## src/rtl/rocketcpu_wb_param_loader.sv

```systemverilog
// rocketcpu_wb_param_loader: Wishbone initiator moving a block of 32-bit words
// between a local valid/ready stream and a Wishbone responder.
module rocketcpu_wb_param_loader #(
    parameter logic [31:0] DEF_BASE = 32'h1000_0000,
    parameter int          TIMEOUT  = 64,
    parameter int          CNT_W    = 6
) (
    input  logic             i_wb_clk,
    input  logic             i_wb_rst_n,
    input  logic             i_start,
    input  logic             i_dir,
    input  logic [CNT_W-1:0] i_count,
    input  logic             i_base_sel,
    input  logic [31:0]      i_base,
    input  logic [31:0]      i_wr_data,
    input  logic             i_wr_valid,
    output logic             o_wr_ready,
    output logic [31:0]      o_rd_data,
    output logic             o_rd_valid,
    input  logic             i_rd_ready,
    output logic [31:0]      o_wb_adr,
    output logic [31:0]      o_wb_dat,
    output logic [3:0]       o_wb_sel,
    output logic             o_wb_we,
    output logic             o_wb_cyc,
    input  logic [31:0]      i_wb_rdt,
    input  logic             i_wb_ack,
    output logic             o_busy,
    output logic             o_done,
    output logic             o_timeout
);
    localparam int TW = $clog2(TIMEOUT + 1);

    typedef enum logic [2:0] {IDLE, FETCH, BUS, GAP, DELIVER} state_t;

    state_t           state_q;
    logic             dir_q, cyc_q, we_q, ready_q, valid_q, busy_q, done_q, timeout_q;
    logic [CNT_W-1:0] rem_q;
    logic [31:0]      adr_q, dat_q, rd_data_q;
    logic [TW-1:0]    tmo_q;
    logic [31:0]      base_d;

    assign base_d = i_base_sel ? {i_base[31:2], 2'b00} : DEF_BASE;

    always_ff @(posedge i_wb_clk or negedge i_wb_rst_n) begin
        if (!i_wb_rst_n) begin
            state_q   <= IDLE;
            dir_q     <= 1'b0;
            cyc_q     <= 1'b0;
            we_q      <= 1'b0;
            ready_q   <= 1'b0;
            valid_q   <= 1'b0;
            busy_q    <= 1'b0;
            done_q    <= 1'b0;
            timeout_q <= 1'b0;
            rem_q     <= '0;
            adr_q     <= '0;
            dat_q     <= '0;
            rd_data_q <= '0;
            tmo_q     <= '0;
        end else begin
            done_q <= 1'b0;
            case (state_q)
                IDLE: if (i_start) begin
                    dir_q     <= i_dir;
                    rem_q     <= i_count;
                    adr_q     <= base_d;
                    timeout_q <= 1'b0;
                    if (i_count == '0) begin
                        done_q <= 1'b1;
                    end else begin
                        busy_q <= 1'b1;
                        if (i_dir) begin
                            state_q <= BUS;
                            cyc_q   <= 1'b1;
                            we_q    <= 1'b0;
                            tmo_q   <= '0;
                        end else begin
                            state_q <= FETCH;
                            ready_q <= 1'b1;
                        end
                    end
                end
                FETCH: if (i_wr_valid) begin
                    dat_q   <= i_wr_data;
                    ready_q <= 1'b0;
                    cyc_q   <= 1'b1;
                    we_q    <= 1'b1;
                    tmo_q   <= '0;
                    state_q <= BUS;
                end
                BUS: begin
                    // ack wins over a timeout expiring in the same cycle
                    if (i_wb_ack) begin
                        cyc_q <= 1'b0;
                        we_q  <= 1'b0;
                        if (dir_q) begin
                            rd_data_q <= i_wb_rdt;
                            valid_q   <= 1'b1;
                            state_q   <= DELIVER;
                        end else begin
                            state_q <= GAP;
                        end
                    end else if (tmo_q == TW'(TIMEOUT - 1)) begin
                        cyc_q     <= 1'b0;
                        we_q      <= 1'b0;
                        timeout_q <= 1'b1;
                        done_q    <= 1'b1;
                        busy_q    <= 1'b0;
                        state_q   <= IDLE;
                    end else begin
                        tmo_q <= tmo_q + 1'b1;
                    end
                end
                DELIVER: if (i_rd_ready) begin
                    valid_q <= 1'b0;
                    state_q <= GAP;
                end
                GAP: begin
                    adr_q <= adr_q + 32'd4;
                    rem_q <= rem_q - 1'b1;
                    if (rem_q == CNT_W'(1)) begin
                        done_q  <= 1'b1;
                        busy_q  <= 1'b0;
                        state_q <= IDLE;
                    end else if (dir_q) begin
                        cyc_q   <= 1'b1;
                        we_q    <= 1'b0;
                        tmo_q   <= '0;
                        state_q <= BUS;
                    end else begin
                        ready_q <= 1'b1;
                        state_q <= FETCH;
                    end
                end
                default: state_q <= IDLE;
            endcase
        end
    end

    assign o_wr_ready = ready_q;
    assign o_rd_data  = rd_data_q;
    assign o_rd_valid = valid_q;
    assign o_wb_adr   = adr_q;
    assign o_wb_dat   = dat_q;
    assign o_wb_sel   = {4{cyc_q}};
    assign o_wb_we    = we_q;
    assign o_wb_cyc   = cyc_q;
    assign o_busy     = busy_q;
    assign o_done     = done_q;
    assign o_timeout  = timeout_q;
endmodule

```

## config.mk

```make
export PLATFORM = ihp-sg13g2
export DESIGN_NAME = rocketcpu_wb_param_loader
export DESIGN_NICKNAME = d
export VERILOG_FILES = /design/src/rtl/rocketcpu_wb_param_loader.sv
export SDC_FILE = /design/constraint.sdc
export NUM_CORES = 1
export LEC_CHECK = 0
export BUFFER_PORTS_ARGS = -buffer_cell sg13g2_buf_4
export CAP_MARGIN = 20
export CELL_PAD_IN_SITES_DETAIL_PLACEMENT = 1
export CELL_PAD_IN_SITES_GLOBAL_PLACEMENT = 2
export CORE_ASPECT_RATIO = 1.2
export CORE_UTILIZATION = 34
export DETAILED_ROUTE_END_ITERATION = 7
export MAX_ROUTING_LAYER = Metal4
export PLACE_DENSITY = 0.9
export SLEW_MARGIN = 20
export SYNTH_ARGS = -nofsm -noshare
export SYNTH_HDL_FRONTEND = slang
export SYNTH_SLANG_ARGS = --single-unit
```

## constraint.sdc

```tcl
create_clock -name i_wb_clk -period 1.5 [get_ports i_wb_clk]
set_input_delay 0.075 -clock i_wb_clk [delete_from_list [all_inputs] [get_ports i_wb_clk]]
set_output_delay 0.075 -clock i_wb_clk [all_outputs]
set_load 0.01 [all_outputs]
```

# Word-level counts from Yosys, hierarchy flattened

Index checks and enable logic that the tools add are counted.

Eq/ne operators: 22
Bitwise gates (word level): 0
Add/sub/neg operators: 3
Multipliers: 0
Multiplexer cells: 65
Divide/modulo/power cells: 0
Reductions and logical operators: 19
Shifts and indexed selects: 0
$lt $le $gt $ge: 0

Operators with widths:

| kind                  | count |
|---|---|
| $mux 32               | 2 |
| $pmux 32 s2           | 1 |
| $mux 7                | 8 |
| $mux 1                | 33 |
| $add 32x3->32 const B | 1 |
| $ne 2x2->1 const B    | 15 |
| $pmux 7 s4            | 1 |
| $mux 3                | 7 |
| $pmux 3 s5            | 1 |
| $pmux 6 s2            | 1 |
| $pmux 1 s3            | 3 |
| $reduce_and 9->1      | 1 |
| $pmux 1 s4            | 2 |
| $reduce_and 4->1      | 2 |
| $reduce_and 8->1      | 1 |
| $add 7x1->7 const B   | 1 |
| $eq 7x6->1 const B    | 1 |
| $reduce_and 7->1      | 1 |
| $eq 3x2->1 const B    | 2 |
| $eq 6x1->1 const B    | 1 |
| $logic_not 6->1       | 1 |
| $mux 2                | 3 |
| $mux 6                | 1 |
| $reduce_and 2->1      | 3 |
| other kinds (12)      | 16 |

Input port bits: 110
Bits in read-only memories: 0
Logic and storage cells: 123
Output and inout port bits: 107
RAM bits: 0
Memories: 0
Bits in latches: 0
Flip-flop bits (word level): 120

# Logic depth before layout (Yosys ltp)

Gate-level depths: netlist of run 1.

Depth in word-level cells: 4
Mapped depth: 8
Gate-level depth less buffers: 5

# Worst setup path after synthesis of run 1

Ideal clock, no wire load.

Path type: register to register
Start point: register adr_q[2], in the netlist o_wb_adr[2]
End point: register adr_q[25], in the netlist o_wb_adr[25]
Arrival time: 1.108 ns
Path slack: 0.254 ns
Setup time: 0.138 ns
Data required time: 1.362 ns
Stages on the path, launching flop included: 9
Period minus slack after synthesis: 1.246 ns
Path buffers: 3
Cell sequence: dfrbpq_1 > buf_8 > nand3_1 > buf_4 > or4_1 > or2_1 > buf_4 > or3_1 > a221oi_1

Longest elaborated chain between the ends: 2

RTL lines:

| item                     | RTL line | text |
|---|---|---|
| start: declaration       | 39       | `logic [31:0] adr_q, dat_q, rd_data_q;` |
| start signal: assignment | 67       | `adr_q <= base_d;` |
| start signal: assignment | 120      | `adr_q <= adr_q + 32'd4;` |
| $add 32x3->32            | 120      |  |
| $pmux 32 s2              | 63       | `case (state_q)` |

No other way between the ends.
A chain may end at the register's enable or synchronous reset.

# Worst setup path in the final report of run 1

Start point: register adr_q[11], in the netlist o_wb_adr[11]
End point: register adr_q[27], in the netlist o_wb_adr[27]

The elaborated chain is that of the path after synthesis.

==> results of run 1 <==
[power breakdown]
group	total (mW)	internal (mW)	switching, mW
logic	5.41	2.85	2.56
clock network	4.53	3.18	1.35
registers	7.17	6.33	0.837
[layer usage]
layer   vias to the layer above  GRT usage [%]  wire length, µm
Metal3                      131           15.2            15200
Metal2                     2986           26.0            19100
Metal4                        0         0.0379              772
Metal1                     3029              -                -
Metal5                        -              -                0
[final cells by class]
type / instances / area, µm² / share of cell area, %
clock buffers: 49 / 1500 / 8.65
clock inverters: 10 / 54.4 / 0.313
inverters: 26 / 142 / 0.814
multi-input cells: 399 / 4450 / 25.6
flip-flops and latches: 118 / 5780 / 33.2
tie cells: 2 / 14.5 / 0.0835
repair buffers: 400 / 5450 / 31.3
[cell families (layout without fill, tap and decap cells)]
logic type,Yosys count,in the layout,synth area share [%]
other,1,2,0.0668
buffers and inverters,73,485,5.81
AND/OR/NAND/NOR,191,191,16.8
multiplexers,66,66,11.0
AO/OA/AOI/OAI,142,142,13.0
flip-flops,118,118,53.2
[timing repair]
item                                   CTS  global route
setup buffers                            0             4
setup endpoints to repair                0             4
hold buffers                           101             0
resized for setup                        0             1
endpoints found under the hold margin  103             0
[path summary, 6_finish.rpt]
path	startpoint	endpoint	cells past startpoint
worst max-delay path	o_wb_adr[11]	o_wb_adr[27]	6
worst min-delay path	i_count[2]	rem_q[2]	3
worst max register to register	o_wb_adr[11]	o_wb_adr[27]	6
worst min register to register	tmo_q[6]	tmo_q[6]	2
max in group asynchronous	i_wb_rst_n	o_wb_dat[28]	4
min in group asynchronous	i_wb_rst_n	tmo_q[6]	2
[worst max-delay path, cell delays in order, from the launching register on]
cell and delay [ns]:
dfrbpq_1 0.22, nand3_1 0.16, buf_2 0.13, or2_1 0.21, nor4_1 0.26, o21ai_1 0.10, a221oi_1 0.15
[sequential cells by signal, indices dropped and copies added, names as in the netlist, 3 cells and up]
signal and flops:
o_rd_data 32, o_wb_dat 32, o_wb_adr 30, tmo_q 7, rem_q 6, state_q 3
[layout by cell type (no fill, tap or decap), types with 16 or more instances in the layout]
master and n:
buf_1 71, nor2_1 34, o21ai_1 59, a22oi_1 21
dlygate4sd3_1 101, nand3_1 23, a21oi_1 41, inv_1 36
nand2_1 28, buf_4 215, dfrbpq_1 118, and2_1 20
buf_8 36, mux2_1 66, buf_16 16
[metrics by stage]
stage | std cells | util, % | instance area [µm²] | setup WS, ns
finish | 1004 | 55.4 | 17400 | 0.129
global route | 1004 | 55.4 | 17400 | 0.0130
CTS | 1000 | 55.3 | 17400 | 0.106
detailed placement | 840 | 45.1 | 14100 | 0.104
global placement | 840 | 45.1 | 14100 | 0.168
floorplan | 592 | - | 10900 | 0.254
==> flow_summary.yaml, run 1 <==
routing:
  drt_wl_total_um: 35000
  wire_per_inst_um: 34.9
  drcViolationCount: 0
  first_pass_iters: 4
  ant_nets: 0
  drt_iter0_drc: 292
  post_drt_via_cell_ratio: 6.12
  num_vias: 6146
sta:
  slew_headroom_pct: 88.0
  hold_viol_final: 0
  period_share_pct: 91.4
  drv_fanout: 1
  rsz0062_at_grt: "false"
  setup-tns-final_ns: 0
  finalSetupViolations: 0
  fmax_mhz: 729
  period_minus_slack_ns: 1.37
  hold_slack_ns: 0.00232
  drv_slew: 0
  tightest_slew_ns: 0.300
  fin_skew_ns: 0.00874
floorplanning:
  coreArea_um2: 31400
  rows: 51
  die_h_um: 231
  io_pins: 217
  well_tap_count: 0
  fp.dieW_um: 198
  initial_core_util_pct: 34.6
  dieArea_um2: 45700
logic_synthesis:
  synthCells: 591
  synth_top_cell_by_area: "dfrbpq_1"
  syn_avg_cell_area_um2: 18.4
  synth_top_area_share_pct: 53.2
  ys_seq_area_share_pct: 53.2
  yosysMostFrequentCell: "dfrbpq_1"
  synth-seq-cells: 118
  synth_common_cells: "dfrbpq_1 (118), mux2_1 (66), o21ai_1 (59)"
  yosysWarningCount: 1
  synth-main-ff-cell: "dfrbpq_1"
  ys_top_cells_by_area: "dfrbpq_1 (53%), mux2_1 (11%), o21ai_1 (4.9%)"
  yosysUniqueCellTypes: 33
  synth_area_um2: 10900
clocking:
  cts_tree: "done"
  cts_buffers: 49
  clk_path_buf_depth: 3
  cts_max_level: 5
  cts_sinks: 118
  clk_latency_ns: 0.37
  clkSlewWorstSetupHoldPaths_ns: 0.02
  cts_root_buf: "buf_8"
power_and_ir_drop:
  p_per_area_nw_per_um2: 983
  ir_worst_vdd_mv: 10.8
  power_mw: 17.1
  p_leak_nw: 956
finish:
  nNetsFinal: 1106
  fillerInstances: 1946
  n_antenna_cell: 0
  drive_above_1_share_pct: 28.5
  layout-area-overhead-vs-synth_pct: 60.2
min_path:
  hold_class: "input pin to flop"
place:
  place.gp.congestion: 0.689
  place_hpwl_um: 24700
  port_buffers: 212
global_route:
  grt_max_degree: 17
  grt_overflow: 0
  antenna_found_initial: 0
  grt_pass1_vias: 6608
  track_usage_pct: 13.9
  grt_pass1_wl_um: 52700
run_status:
  violations: "fanout limit"
  status: "finished with violations"
worst_setup_path:
  r2r_slack_ns: 0.13
  crit_fanout: 7
  worstPathArrival_ns: 1.59
  worst-setup-path-type: "flop to flop"
  required_ns: 1.72
  worstSetupStartpointType: "flop"
  cp-end-kind: "flop"
job:
  cap_violations: 0
Power figures use the tool's default switching activity.
==> inputs of run 2 (changes only) <==
--- a/config.mk
+++ b/config.mk
@@ -12,7 +12,6 @@
 export CORE_ASPECT_RATIO = 1.2
 export CORE_UTILIZATION = 34
 export DETAILED_ROUTE_END_ITERATION = 7
-export MAX_ROUTING_LAYER = Metal4
 export PLACE_DENSITY = 0.9
 export SLEW_MARGIN = 20
 export SYNTH_ARGS = -nofsm -noshare
==> flow_summary.yaml, run 2 (synthesis gave the netlist of run 1 again) <==
worst_setup_path:
  rr_worst_depth: 6
  worst-setup-path-type: "flop to flop"
  worstPathArrival_ns: 1.60
  rr_startpoint: "state_q[0]"
  cp-end-kind: "flop"
  required_ns: 1.74
  r2r-end: "o_wb_dat[20]"
  worstSetupStartpointType: "flop"
  crit_path_start: "state_q[0]"
  crit_fanout: 8
  r2r_slack_ns: 0.14
routing:
  ant_nets: 0
  wl_metal2_um: 19100
  first_pass_iters: 4
  drcViolationCount: 0
  drt_wl_total_um: 35100
  metal3_wirelength_um: 15200
  drt_iter0_drc: 313
  num_vias: 6104
  wl_metal4_um: 790
  top_layer_used: "Metal4"
  post_drt_via_cell_ratio: 6.08
  wire_per_inst_um: 34.9
finish:
  final_common_cell: "buf_4"
  stdcell_count: 1004
  n_antenna_cell: 0
  final_cell_mix: "buf_4 (215), dfrbpq_1 (118), dlygate4sd3_1 (101)"
  drive_above_1_share_pct: 28.5
  nNetsFinal: 1106
  layout-area-overhead-vs-synth_pct: 60.2
place:
  place.gp.congestion: 0.551
  port_buffers: 212
  place_hpwl_um: 24700
  dp_cells: 840
sta:
  finalSetupViolations: 0
  fmax_mhz: 737
  tightest_slew_ns: 0.338
  setup-tns-final_ns: 0
  slew_headroom_pct: 86.5
  period_share_pct: 90.4
  drv_slew: 0
  period_minus_slack_ns: 1.36
  drv_fanout: 1
  hold_viol_final: 0
  fin_skew_ns: 0.00826
  rsz0062_at_grt: "false"
power_and_ir_drop:
  ir_worst_vdd_mv: 10.8
  internal-power_mw: 12.4
  p_clk_share_pct: 26.5
  power_mw: 17.1
  p_per_area_nw_per_um2: 984
  p_seq_share_pct: 41.9
  net-switching-power_mw: 4.74
  swShare_pct: 27.7
  p_leak_nw: 956
  p_comb_share_pct: 31.6
min_path:
  worst_hold_path.num_cells: 4
  hp-start: "i_base[6]"
  hold_class: "input pin to flop"
  hold_end: "o_wb_adr[6]"
global_route:
  track_usage_pct: 10.1
  grt_pass1_wl_um: 52500
  antenna_found_initial: 0
  grt_pass1_vias: 6549
  grt_overflow: 0
  grt_max_degree: 17
clocking:
  clkSlewWorstSetupHoldPaths_ns: 0.03
  cts_buffers: 49
  cts_root_buf: "buf_8"
  cts_sinks: 118
  cts_tree: "done"
  cts_max_level: 5
  clk_latency_ns: 0.37
  clk_path_buf_depth: 3
floorplanning:
  initial_core_util_pct: 34.6
  dieArea_um2: 45700
  die_h_um: 231
  rows: 51
  coreArea_um2: 31400
  well_tap_count: 0
  io_pins: 217
  fp.dieW_um: 198
job:
  cap_violations: 0
run_status:
  status: "finished with violations"
  violations: "fanout limit"
[run 2: per-layer routing]
metal,up-vias,global-route usage (%)
Metal5,-,0
Metal4,0,0.0379
Metal3,106,15.2
Metal2,2968,26.0
Metal1,3030,-
[run 2: metrics by stage]
stage / hold slack [ns] / cell area (µm²) / util (%) / setup WS, ns
2_1_floorplan: 0.172 / 10900 / - / 0.254
3_3_place_gp: 0.264 / 14100 / 45.1 / 0.168
3_5_place_dp: 0.264 / 14100 / 45.1 / 0.104
4_1_cts: 0.00644 / 17400 / 55.3 / 0.106
5_1_grt: 0.00359 / 17400 / 55.4 / 0.0123
6_report: 0.0201 / 17400 / 55.4 / 0.144
[run 2: power groups by stage]
stage	combinational [mW]	sequential (mW)	clock, mW
2_1_floorplan	2.30	7.16	0
3_3_place_gp	4.97	7.05	0
3_5_place_dp	5.11	7.14	0
4_1_cts	5.36	7.13	4.49
5_1_grt	5.85	7.30	4.73
6_report	5.41	7.17	4.53
[run 2: worst max-delay path by stage]
stage	to	slack, ns	cells past startpoint
2_1_floorplan	o_wb_adr[25]	0.25	8
3_3_place_gp	o_wb_adr[20]	0.17	6
3_5_place_dp	o_wb_adr[20]	0.10	6
4_1_cts	o_wb_adr[20]	0.11	6
5_1_grt	o_wb_adr[27]	0.01	6
6_report	o_wb_dat[20]	0.14	6
[run 2: repair_timing]
action	4_1_cts	5_1_grt
hold buffers	101	0
setup buffers	0	4
gates resized for setup	0	1
hold endpoints to repair	103	0
setup endpoints to repair	0	4
[run 2: layout make-up]
| cell class | count | area (µm²) |
|---|---|---|
| fill | 1946 | 14000 |
| sequential | 118 | 5780 |
| timing repair buffer | 400 | 5450 |
| multi-input combinational | 399 | 4450 |
| clock buffer | 49 | 1500 |
| inverter | 26 | 142 |
| clock inverter | 10 | 54.4 |
| tie | 2 | 14.5 |
[run 2: critical path: stages (launching register included)]
cell and delay, ns:
dfrbpq_1 0.23, buf_2 0.16, nand2_1 0.09, nor3_1 0.12, buf_4 0.16, buf_1 0.24
mux2_1 0.24
